### src/rtl/bitonic_sorter_pipe.sv
// Fully pipelined bitonic sorter: N = 2**LOG2N unsigned keys per vector, one compare-swap column per register stage.
// Optional macro SORTER_INDEX_EN adds per-key source-lane tags (stable sort) and the out_index port.
module bitonic_sorter_pipe #(
    parameter int WIDTH = 8,
    parameter int LOG2N = 3
) (
    input  logic                          clk,
    input  logic                          rst,
    input  logic                          in_valid,
    output logic                          in_ready,
    input  logic                          in_desc,
    input  logic [(WIDTH<<LOG2N)-1:0]     in_data,
    output logic                          out_valid,
    input  logic                          out_ready,
    output logic [(WIDTH<<LOG2N)-1:0]     out_data
`ifdef SORTER_INDEX_EN
    ,
    output logic [(LOG2N<<LOG2N)-1:0]     out_index
`endif
);

    localparam int N  = 1 << LOG2N;
    localparam int S  = LOG2N * (LOG2N + 1) / 2;
    localparam int KW = N * WIDTH;

    logic [KW-1:0] key_reg  [S];
    logic [KW-1:0] key_in   [S];
    logic [KW-1:0] key_next [S];
    logic [S-1:0]  valid_reg;
    logic [S-1:0]  valid_in;
    logic [S-1:0]  desc_in;
    logic          advance;

    assign advance   = !out_valid || out_ready;
    assign in_ready  = advance;
    assign out_valid = valid_reg[S-1];
    assign out_data  = key_reg[S-1];

    assign desc_in[0]  = in_desc;
    assign valid_in[0] = in_valid;
    assign key_in[0]   = in_data;

    for (genvar gi = 1; gi < S; gi++) begin : g_link
        assign key_in[gi]   = key_reg[gi-1];
        assign valid_in[gi] = valid_reg[gi-1];
    end

    // The last stage's direction bit feeds no comparator, so only S-1 are stored.
    if (S > 1) begin : g_desc
        logic [S-2:0] desc_reg;
        always_ff @(posedge clk or posedge rst) begin
            if (rst) begin
                desc_reg <= '0;
            end else if (advance) begin
                desc_reg <= desc_in[S-2:0];
            end
        end
        assign desc_in[S-1:1] = desc_reg;
    end

`ifdef SORTER_INDEX_EN
    localparam int IW = N * LOG2N;
    logic [IW-1:0] idx_reg  [S];
    logic [IW-1:0] idx_in   [S];
    logic [IW-1:0] idx_next [S];

    assign out_index = idx_reg[S-1];
    for (genvar gi = 0; gi < N; gi++) begin : g_tag
        assign idx_in[0][gi*LOG2N +: LOG2N] = LOG2N'(gi);
    end
    for (genvar gi = 1; gi < S; gi++) begin : g_tag_link
        assign idx_in[gi] = idx_reg[gi-1];
    end
`endif

    // Stage (p,q) maps to column K; lower lane of each pair has bit q-1 clear.
    for (genvar gp = 1; gp <= LOG2N; gp++) begin : g_phase
        for (genvar gq = gp; gq >= 1; gq--) begin : g_step
            localparam int K = gp * (gp - 1) / 2 + (gp - gq);
            localparam int D = 1 << (gq - 1);
            for (genvar gi = 0; gi < N; gi++) begin : g_lane
                if ((gi & D) == 0) begin : g_pair
                    localparam int J        = gi + D;
                    localparam bit BLK_DESC = ((gi >> gp) & 1) == 1;
                    logic [WIDTH-1:0] a;
                    logic [WIDTH-1:0] b;
                    logic             dir;
                    logic             swap;
                    assign a   = key_in[K][gi*WIDTH +: WIDTH];
                    assign b   = key_in[K][J*WIDTH +: WIDTH];
                    assign dir = BLK_DESC ^ desc_in[K];
`ifdef SORTER_INDEX_EN
                    logic [LOG2N-1:0]       ia;
                    logic [LOG2N-1:0]       ib;
                    logic [WIDTH+LOG2N-1:0] ca;
                    logic [WIDTH+LOG2N-1:0] cb;
                    assign ia = idx_in[K][gi*LOG2N +: LOG2N];
                    assign ib = idx_in[K][J*LOG2N +: LOG2N];
                    // Inverting tags for descending vectors keeps equal keys in input order.
                    assign ca = {a, ia ^ {LOG2N{desc_in[K]}}};
                    assign cb = {b, ib ^ {LOG2N{desc_in[K]}}};
                    assign idx_next[K][gi*LOG2N +: LOG2N] = swap ? ib : ia;
                    assign idx_next[K][J*LOG2N +: LOG2N]  = swap ? ia : ib;
`else
                    logic [WIDTH-1:0] ca;
                    logic [WIDTH-1:0] cb;
                    assign ca = a;
                    assign cb = b;
`endif
                    assign swap = dir ? (ca < cb) : (ca > cb);
                    assign key_next[K][gi*WIDTH +: WIDTH] = swap ? b : a;
                    assign key_next[K][J*WIDTH +: WIDTH]  = swap ? a : b;
                end
            end
        end
    end

    always_ff @(posedge clk or posedge rst) begin
        if (rst) begin
            valid_reg <= '0;
            for (int k = 0; k < S; k++) begin
                key_reg[k] <= '0;
`ifdef SORTER_INDEX_EN
                idx_reg[k] <= '0;
`endif
            end
        end else if (advance) begin
            valid_reg <= valid_in;
            for (int k = 0; k < S; k++) begin
                key_reg[k] <= key_next[k];
`ifdef SORTER_INDEX_EN
                idx_reg[k] <= idx_next[k];
`endif
            end
        end
    end

endmodule
### config.mk
export PLATFORM = asap7
export DESIGN_NAME = bitonic_sorter_pipe
export DESIGN_NICKNAME = d
export VERILOG_FILES = /design/src/rtl/bitonic_sorter_pipe.sv
export SDC_FILE = /design/constraint.sdc
export NUM_CORES = 1
export LEC_CHECK = 0
export ABC_AREA = 1
export BUFFER_PORTS_ARGS = -buffer_cell BUFx3_ASAP7_75t_R
export CELL_PAD_IN_SITES_DETAIL_PLACEMENT = 0
export CELL_PAD_IN_SITES_GLOBAL_PLACEMENT = 1
export CORE_MARGIN = 1
export CORE_UTILIZATION = 55
export CORNER = BC
export DETAILED_ROUTE_END_ITERATION = 6
export PLACE_DENSITY = 0.94
export SLEW_MARGIN = 15
export SYNTH_ARGS = -nofsm -noshare
export SYNTH_HDL_FRONTEND = slang
export SYNTH_SLANG_ARGS = --single-unit
### constraint.sdc
# times in ps, capacitances in fF
create_clock -name clk -period 1590 [get_ports clk]
set_clock_uncertainty 10 [all_clocks]
set_input_delay 238.5 -clock clk [delete_from_list [all_inputs] [get_ports clk]]
set_output_delay 238.5 -clock clk [all_outputs]
set_load 1 [all_outputs]
-- Word-level counts from Yosys, hierarchy flattened
Cells that the tools add are included.
- register bits after elaboration: 395
- bits of input ports: 69
- output and inout bits: 66
- word-level logic and storage cells: 130
- magnitude comparators: 48
- mux-type cells: 72
- reduce and logical (&&, ||, !) cells: 2
- operators by type and width (operator ; count):
    $mux W8 ; 48
    $gt A8 B8 Y1 ; 24
    $lt A8 B8 Y1 ; 24
    $mux W1 ; 24
    $logic_not A1 Y1 ; 1
    $logic_or A1 B1 Y1 ; 1

-- Depth between registers and ports, before layout
Gate-level depths: netlist of the first run.
- depth after elaboration: 3
- mapped depth: 12
- gate-level depth less buffers: 11

-- Least setup slack after synthesis of the first run
OpenSTA, ideal clock, no wires.
- path type: input port to output port
- from: in out_ready
- to: out in_ready
- data arrival time: 349.3 ps
- data required time: 1341.5 ps
- path slack: 992.2 ps
- stages: 5
- buffers on the path: 3
- path through: NOR2x1 > INVx1 > BUFx2 > BUFx2 > BUFx2
- cells in the longest elaborated chain, start to end: 1
- RTL lines (item ; line ; RTL):
    start, declared ; 14 ; input logic out_ready,
    $logic_or A1 B1 Y1 ; 34 ; assign advance = !out_valid || out_ready;
    end, declared ; 10 ; output logic in_ready,
Every way passes these cells.

-- Worst setup path after layout of the first run
Ends and elaborated chain as after synthesis.

==> flow_metrics.env, run 1 <==
export IMPL_viasPerCell=7.08
export IMPL_arrival_ps=393
export IMPL_min_path_type="reg2reg"
export IMPL_cts_buffers=23
export IMPL_io_pins=135
export IMPL_syn_to_final_growth_pct=7.54
export IMPL_async_flop_share_pct=100
export IMPL_via_count=30000
export IMPL_cts_tree="done"
export IMPL_setup_viol=0
export IMPL_drc=0
export IMPL_initialDrtViolationCount=617
export IMPL_dp_hpwl_microns=7190
export IMPL_path_class="in2out"
export IMPL_final_common_cell="OAI21x1"
export IMPL_slew_headroom_pct=1.49
export IMPL_dieHeight_microns=30.9
export IMPL_layout_min_cycle_time_ps=641
export IMPL_dieArea_sq_um=953
export IMPL_yosysTopAreaCell="DFFASRHQNx1"
export IMPL_synth_cells=3562
export IMPL_insertion_delay_ps=77
export IMPL_die_w_microns=30.9
export IMPL_grt_overflow=0
export IMPL_route_final_wire_length_microns=9130
export IMPL_gp_congestion=0.621
export IMPL_synth_yosys_seq_area_share_pct=32.7
export IMPL_drive_gt1_share_pct=18.5
export IMPL_dpl_cell_area_sq_um=482
export IMPL_mostFrequentLayoutCells="OAI21x1 (850), NAND2x1 (591), INVx1 (484), DFFASRHQNx1 (395), TIEHIx1 (395)"
export IMPL_antennaDiodeCount=0
export IMPL_syn_area_per_cell_sq_um=0.129
export IMPL_fmax_mhz=1560
export IMPL_grt_pass1_vias=27000
export IMPL_timing_final_crit_share_pct=40.3
export IMPL_nNetsFinal=4022
export IMPL_multi_input_area_sq_um=271
export IMPL_root_buffer="BUFx8"
export IMPL_cp_required_ps=1342
export IMPL_cts_resized=0
export IMPL_fin_ws_ps=949
export IMPL_p_per_area_mw_per_mm2=7380
export IMPL_whs_path_depth=1
export IMPL_post_cts_setup_buffers=0
export IMPL_hold_path_startpoint="valid_reg[2]"
export IMPL_clk_path_buf_depth=3
export IMPL_syn_area_sq_um=458
export IMPL_rsz0062_at_grt="no"
export IMPL_regArea_sq_um=150
export IMPL_peakVddDrop_mv=2.52
export IMPL_holdPathEnd="valid_reg[3]"
export IMPL_power_mw=3.64
export IMPL_clock_sinks=395
export IMPL_core_area_sq_um=825
export IMPL_initial_utilization_pct=55.6
export IMPL_ant_nets=0
export IMPL_cp_start_kind="input port"
export IMPL_synth_cell_types=32
export IMPL_wl_per_cell_microns=2.16
export IMPL_stdcell_area_sq_um=493
export IMPL_crit_path_end_kind="output port"
export IMPL_grt_usage_pct=11.6
export IMPL_pre_cts_slack_ps=943
export IMPL_regToRegEndpoint="out_data[16]"
export IMPL_critPathMaxFanout=48
export IMPL_fill_cells=4440
export IMPL_synth_area_leaders="DFFASRHQNx1 (33%), OAI21x1 (22%), NAND2x1 (11%)"
export IMPL_portBuffers=134
export IMPL_outcome="finished, final reports clean"
export IMPL_h_tree_depth=1
export IMPL_setup_tns_ps=0
export IMPL_max_cap_viol_count=0
export IMPL_grt_pass1_wl_microns=14700
export IMPL_dr_pass1_iters=4
export IMPL_yosys_most_used_dff="DFFASRHQNx1"
export IMPL_hold_viol=0
export IMPL_p_leak_nw=251
export IMPL_cts_hold_repair_buffers=0
export IMPL_num_rows=106
export IMPL_placed_cells=4189
export IMPL_worst_pin_slew_ps=315
export IMPL_clkTransAtPathRegs_ps=14
export IMPL_r2r_slack_ps=1091
export IMPL_grt_start_max_net_pins=120
export IMPL_synth_seq_cells=395
export IMPL_final_cells=4234
export IMPL_slew_violations=0
export IMPL_synth_top_area_share_pct=32.7
export IMPL_rr_worst_depth=7
export IMPL_r2r_start="valid_reg[5]"
export IMPL_ys_warnings_count=1
[routing by layer]
metal | GRT usage, % | vias up | wire, microns
M1 | - | 11600 | -
M2 | 29.4 | 16700 | 3470
M3 | 23.7 | 1516 | 4610
M4 | 1.72 | 120 | 824
M5 | 2.00 | 0 | 220
M6 | 0 | 0 | 0
M7 | 0 | - | 0
[Yosys cell counts, types with 9 or more instances]
| master | instances |
|---|---|
| AND2x2 | 313 |
| BUFx6f | 15 |
| INVx2 | 13 |
| XNOR2x2 | 69 |
| AND2x4 | 9 |
| BUFx2 | 134 |
| OAI22x1 | 33 |
| NAND2x1 | 591 |
| AOI22x1 | 28 |
| BUFx3 | 17 |
| NAND2x2 | 18 |
| NOR2x1 | 217 |
| OAI21x1 | 850 |
| NOR3x1 | 32 |
| XOR2x2 | 88 |
| AOI21x1 | 147 |
| MAJx2 | 24 |
| DFFASRHQNx1 | 395 |
| INVx1 | 486 |
| NAND3x1 | 42 |
[where the power goes]
group          switching, mW  total (mW)  internal [mW]
Sequential             0.252       0.908          0.655
Clock                  0.136       0.300          0.164
Combinational           1.38        2.43           1.05
[layout make-up]
class / instances / area share, %
well taps: 266 / 1.57
clock buffers: 36 / 1.87
inverters: 499 / 4.48
tie cells: 395 / 3.50
flip-flops and latches: 395 / 30.4
multi-input cells: 2486 / 55.0
clock inverters: 4 / 0.118
repair buffers: 153 / 3.07
[how the worst max path moves through the flow]
stage	slack [ps]	start	to
finish	949	out_ready	in_ready
global route	945	out_ready	in_ready
CTS	943	out_ready	in_ready
detailed placement	943	out_ready	in_ready
global placement	946	out_ready	in_ready
floorplan	584	rst	g_desc.desc_reg[0]
[through the flow]
stage                     util (%)  hold WS [ps]
after CTS                     59.6          21.1
after detailed placement      58.4          26.3
after global placement        58.4          27.2
final                         59.7          23.9
after floorplan                  -          24.9
after global routing          59.7          26.2
[cells by family after synthesis]
kind of cell    after synthesis  synth area share [%]
buf+inv                     680                  8.17
xor+xnor                    166                  5.84
other cells                   1               0.00954
simple gates               1232                  25.2
fa+ha+maj                    24                 0.687
flops                       395                  32.7
compound gates             1064                  27.4
[critical path, stage by stage]
cell and delay (ps):
BUFx3 11, NOR2x2 32, INVx3 69, BUFx3 36
Power figures use the tool's default switching activity.
==> inputs of run 2 (changes only) <==
--- a/config.mk
+++ b/config.mk
@@ -10,10 +10,10 @@
 export CELL_PAD_IN_SITES_DETAIL_PLACEMENT = 0
 export CELL_PAD_IN_SITES_GLOBAL_PLACEMENT = 1
 export CORE_MARGIN = 1
-export CORE_UTILIZATION = 55
+export CORE_UTILIZATION = 51
 export CORNER = BC
 export DETAILED_ROUTE_END_ITERATION = 6
-export PLACE_DENSITY = 0.94
+export PLACE_DENSITY = 0.88
 export SLEW_MARGIN = 15
 export SYNTH_ARGS = -nofsm -noshare
 export SYNTH_HDL_FRONTEND = slang
==> constraint.sdc (replaced) <==
# times in ps, capacitances in fF
create_clock -name clk -period 591 [get_ports clk]
set_clock_uncertainty 10 [all_clocks]
set_input_delay 88.65 -clock clk [delete_from_list [all_inputs] [get_ports clk]]
set_output_delay 88.65 -clock clk [all_outputs]
set_load 1 [all_outputs]
==> run 2 against run 1 <==
Against the previous run:
- count of clock-buffer cells in the layout down 4
- core utilization shrank 4.4 points
- register-to-register slack worse by 910 ps
- critical endpoint unchanged
==> flow_metrics.env, run 2 (synthesis gave the netlist of run 1 again) <==
export IMPL_initial_utilization_pct=51.6
export IMPL_rsz0062_at_grt="no"
export IMPL_grt_usage_pct=11.1
export IMPL_nNetsFinal=4026
export IMPL_cp_required_ps=492
export IMPL_post_cts_setup_buffers=0
export IMPL_slew_violations=0
export IMPL_dr_wl_m3_microns=4610
export IMPL_slew_headroom_pct=17.1
export IMPL_wl_per_cell_microns=2.20
export IMPL_p_leak_nw=249
export IMPL_setup_viol=0
export IMPL_die_w_microns=32.0
export IMPL_holdWs_ps=15.9
export IMPL_insertion_delay_ps=75
export IMPL_grt_m3_usage_pct=22.1
export IMPL_arrival_ps=325
export IMPL_wl_m2_microns=3740
export IMPL_dp_hpwl_microns=7450
export IMPL_pre_cts_slack_ps=183
export IMPL_gp_congestion=0.630
export IMPL_cts_hold_repair_buffers=0
export IMPL_crit_path_end_kind="output port"
export IMPL_final_common_cell="OAI21x1"
export IMPL_cts_buffers=23
export IMPL_fill_cells=4817
export IMPL_cts_tree="done"
export IMPL_grt_start_max_net_pins=103
export IMPL_num_rows=110
export IMPL_ant_nets=0
export IMPL_mostFrequentLayoutCells="OAI21x1 (850), NAND2x1 (591), INVx1 (484), DFFASRHQNx1 (395), TIEHIx1 (395)"
export IMPL_io_pins=135
export IMPL_initialDrtViolationCount=663
export IMPL_timing_final_crit_share_pct=71.7
export IMPL_clkTransAtPathRegs_ps=20
export IMPL_worst_pin_slew_ps=265
export IMPL_grt_pass1_wl_microns=15000
export IMPL_m2_usage_pct=28.4
export IMPL_min_path_type="in2reg"
export IMPL_multi_input_area_sq_um=271
export IMPL_final_cells=4247
export IMPL_grt_pass1_vias=26900
export IMPL_setup_tns_ps=0
export IMPL_layout_min_cycle_time_ps=424
export IMPL_portBuffers=134
export IMPL_path_class="reg2out"
export IMPL_dr_pass1_iters=4
export IMPL_p_per_area_mw_per_mm2=19800
export IMPL_wl_m4_microns=721
export IMPL_cts_resized=0
export IMPL_gr_usage_m4_pct=1.80
export IMPL_fin_ws_ps=167
export IMPL_outcome="finished, final reports clean"
export IMPL_h_tree_depth=1
export IMPL_clock_sinks=395
export IMPL_root_buffer="BUFx8"
export IMPL_via_count=30100
export IMPL_drc=0
export IMPL_max_cap_viol_count=0
export IMPL_hold_viol=0
export IMPL_route_final_wire_length_microns=9360
export IMPL_placed_cells=4208
export IMPL_dieHeight_microns=32.0
export IMPL_grt_overflow=0
export IMPL_regArea_sq_um=150
export IMPL_peakVddDrop_mv=5.93
export IMPL_syn_to_final_growth_pct=7.30
export IMPL_cp_start_kind="flop"
export IMPL_viasPerCell=7.08
export IMPL_drive_gt1_share_pct=18.6
export IMPL_power_mw=9.76
export IMPL_antennaDiodeCount=0
export IMPL_dieArea_sq_mm=0.00102
export IMPL_critPathMaxFanout=33
export IMPL_clk_path_buf_depth=3
export IMPL_core_area_sq_um=889
export IMPL_fmax_mhz=2360
export IMPL_gr_max_usage_layer="M2"
run 2: path summary, 6_finish.rpt:
kind	endpoint	from	depth (start not counted)	slack, ps
worst min-delay path	g_phase[2].g_step[2].g_lane[5].g_pair.a[2]	in_data[34]	3	16
worst max register to register	g_phase[2].g_step[1].g_lane[6].g_pair.a[1]	valid_reg[5]	5	185
max in group asynchronous	g_phase[2].g_step[2].g_lane[4].g_pair.b[4]	rst	3	395
min in group asynchronous	out_data[62]	rst	2	19
worst min register to register	valid_reg[4]	valid_reg[3]	1	25
worst max-delay path	in_ready	valid_reg[5]	3	167
run 2: stage by stage:
step                area, sq um  utilization (%)
finish                      492             55.4
global route                492             55.4
CTS                         492             55.4
detailed placement          483             54.3
global placement            483             54.3
floorplan                   476                -
run 2: worst max-delay path, cell delays in order, from the launching register on:
cell and delay [ps]:
DFFASRHQNx1 50, NOR2x2 44, INVx3 83, BUFx3 28
run 2: per-layer routing:
| metal | part of all wire (%) | vias to the layer above |
|---|---|---|
| M1 | - | 11600 |
| M2 | 40 | 16900 |
| M3 | 49 | 1358 |
| M4 | 7.7 | 149 |
| M5 | 3.1 | 2 |
| M6 | 0 | 2 |
| M7 | 0.043 | - |
run 2: area by class of cell:
| type | count | area share, % |
|---|---|---|
| Timing Repair Buffer | 157 | 2.89 |
| Tie cell | 395 | 3.51 |
| Tap cell | 276 | 1.64 |
| Clock buffer | 32 | 1.77 |
| Inverter | 499 | 4.50 |
| Multi-Input combinational cell | 2486 | 55.1 |
| Sequential cell | 395 | 30.4 |
| Clock inverter | 7 | 0.119 |
run 2: power breakdown:
| part | internal (mW) | switching (mW) |
|---|---|---|
| clock | 0.419 | 0.365 |
| sequential | 1.76 | 0.677 |
| combinational | 2.81 | 3.73 |
| total | 4.99 | 4.77 |
==> inputs of run 3 (changes only) <==
--- a/config.mk
+++ b/config.mk
@@ -10,10 +10,10 @@
 export CELL_PAD_IN_SITES_DETAIL_PLACEMENT = 0
 export CELL_PAD_IN_SITES_GLOBAL_PLACEMENT = 1
 export CORE_MARGIN = 1
-export CORE_UTILIZATION = 51
+export CORE_UTILIZATION = 46
 export CORNER = BC
 export DETAILED_ROUTE_END_ITERATION = 6
-export PLACE_DENSITY = 0.88
+export PLACE_DENSITY = 0.85
 export SLEW_MARGIN = 15
 export SYNTH_ARGS = -nofsm -noshare
 export SYNTH_HDL_FRONTEND = slang
==> constraint.sdc (replaced) <==
# times in ps, capacitances in fF
create_clock -name clk -period 360 [get_ports clk]
set_clock_uncertainty 10 [all_clocks]
set_input_delay 54 -clock clk [delete_from_list [all_inputs] [get_ports clk]]
set_output_delay 54 -clock clk [all_outputs]
set_load 1 [all_outputs]
==> run 3 against run 2 <==
Against the previous run:
- count of clock-buffer cells in the layout fell by 4
- sequential share of layout area fell by 0.92 points
- critical path type unchanged
- final area rose by 3.1%
- clock power rose by 61%
==> flow_metrics.env, run 3 (synthesis gave the netlist of run 1 again) <==
export IMPL_ant_nets=0
export IMPL_drc=0
export IMPL_gp_congestion=0.619
export IMPL_portBuffers=134
export IMPL_dp_hpwl_microns=7830
export IMPL_regToRegEndpoint="g_phase[3].g_step[2].g_lane[0].g_pair.a[4]"
export IMPL_clk_path_buf_depth=3
export IMPL_io_pins=135
export IMPL_viasPerCell=6.97
export IMPL_die_w_microns=33.6
export IMPL_layout_min_cycle_time_ps=336
export IMPL_holdWs_ps=4.71
export IMPL_dieHeight_microns=33.6
export IMPL_num_rows=116
export IMPL_p_leak_nw=259
export IMPL_sw_frac_of_total_pct=49.8
export IMPL_fill_cells=5272
export IMPL_via_count=31000
export IMPL_route_final_wire_length_microns=9840
export IMPL_outcome="finished, final reports clean"
export IMPL_dieArea_sq_mm=0.00113
export IMPL_peakVddDrop_mv=11.0
export IMPL_path_class="reg2out"
export IMPL_initialDrtViolationCount=491
export IMPL_r2r_start="g_phase[3].g_step[3].g_lane[0].g_pair.b[5]"
export IMPL_slew_violations=0
export IMPL_dr_pass1_iters=4
export IMPL_p_sw_mw=7.91
export IMPL_wl_per_cell_microns=2.21
export IMPL_pwr_share_clk_pct=7.9
export IMPL_initial_utilization_pct=46.4
export IMPL_root_buffer="BUFx8"
export IMPL_cts_tree="done"
export IMPL_p_int_mw=7.97
export IMPL_worst_pin_slew_ps=177
export IMPL_min_path_type="in2async"
export IMPL_power_frac_seq_pct=25.3
export IMPL_clkTransAtPathRegs_ps=14
export IMPL_final_common_cell="OAI21x1"
export IMPL_setup_viol=0
export IMPL_mostFrequentLayoutCells="OAI21x1 (850), NAND2x1 (591), INVx1 (484), DFFASRHQNx1 (395), TIEHIx1 (395)"
export IMPL_h_tree_depth=1
export IMPL_p_per_area_mw_per_mm2=31300
export IMPL_power_frac_comb_pct=66.7
export IMPL_slew_headroom_pct=44.7
export IMPL_grt_overflow=0
export IMPL_max_cap_viol_count=0
export IMPL_timing_final_crit_share_pct=93.4
export IMPL_clock_sinks=395
export IMPL_grt_usage_pct=10.6
export IMPL_grt_start_max_net_pins=93
export IMPL_drive_gt1_share_pct=22.2
export IMPL_arrival_ps=272
export IMPL_cp_start_kind="flop"
export IMPL_setup_tns_ps=0
export IMPL_crit_path_end_kind="output port"
export IMPL_antennaDiodeCount=0
export IMPL_core_area_sq_um=988
export IMPL_grt_pass1_wl_microns=15500
export IMPL_cts_buffers=23
export IMPL_r2r_slack_ps=59
export IMPL_critPathMaxFanout=28
export IMPL_fmax_mhz=2970
export IMPL_grt_pass1_vias=28000
export IMPL_post_cts_setup_buffers=0
export IMPL_final_cells=4449
export IMPL_fin_util_pct=51.4
export IMPL_cp_required_ps=296
export IMPL_insertion_delay_ps=75
export IMPL_rsz0062_at_grt="no"
export IMPL_rr_worst_depth=10
export IMPL_nNetsFinal=4211
export IMPL_hold_viol=0
export IMPL_placed_cells=4262
export IMPL_syn_to_final_growth_pct=10.6
run 3: changes by cell type in the layout (fill, tap and decap cells not counted), sizes merged:
| cell | delta |
|---|---|
| BUF | +181 |
| CKINVDC | +1 |
| INV | +5 |
run 3: critical path, cell delays in order, from the launching register on:
cell	delay, ps
DFFASRHQNx1	50
NOR2x2	30
INVx4	41
BUFx6f	35
BUFx3	21
run 3: worst max-delay path by stage:
stage                  from                                         end  depth (start not counted)
2_1_floorplan           rst                          g_desc.desc_reg[0]                          1
3_3_place_gp      out_ready  g_phase[2].g_step[1].g_lane[6].g_pair.a[4]                          7
3_5_place_dp      out_ready  g_phase[2].g_step[1].g_lane[6].g_pair.a[4]                          7
4_1_cts        valid_reg[5]                                    in_ready                          4
5_1_grt        valid_reg[5]                                    in_ready                          4
6_report       valid_reg[5]                                    in_ready                          4
run 3: routing by layer:
layer	wire, microns	share of wire [%]	GRT usage, %
M2	3910	40	26.8
M5	169	1.7	1.17
M3	4980	51	22.0
M4	774	7.9	1.83
M6	0	0	0
M7	0	0	0
run 3: per-stage QoR:
stage,cell area (sq um),power (mW),setup slack [ps]
global route,507,16.5,5.75
detailed placement,487,14.6,73.3
CTS,507,15.9,8.23
finish,507,15.9,23.8
floorplan,476,13.4,49.0
global placement,487,14.5,71.7
run 3: power by group through the flow:
stage / clock (mW) / sequential, mW / combinational [mW]
global placement: 0 / 4.06 / 10.5
global route: 1.32 / 4.08 / 11.1
CTS: 1.28 / 4.02 / 10.6
finish: 1.26 / 4.02 / 10.6
floorplan: 0 / 3.76 / 9.60
detailed placement: 0 / 4.06 / 10.5
run 3: final cells by class:
type                            instances  area, sq um  area share (%)
Clock buffer                           28         7.73            1.52
Clock inverter                         13         1.41           0.279
Inverter                              499         22.2            4.37
Multi-Input combinational cell       2486          271            53.5
Sequential cell                       395          150            29.5
Tap cell                              291         8.49            1.67
Tie cell                              395         17.3            3.41
Timing Repair Buffer                  342         29.2            5.75
run 3: repair_timing:
action / CTS / global route
hold endpoints to repair: 149 / 0
endpoints found under the setup margin: 0 / 1
gates resized for setup: 0 / 1
hold buffers: 146 / 0
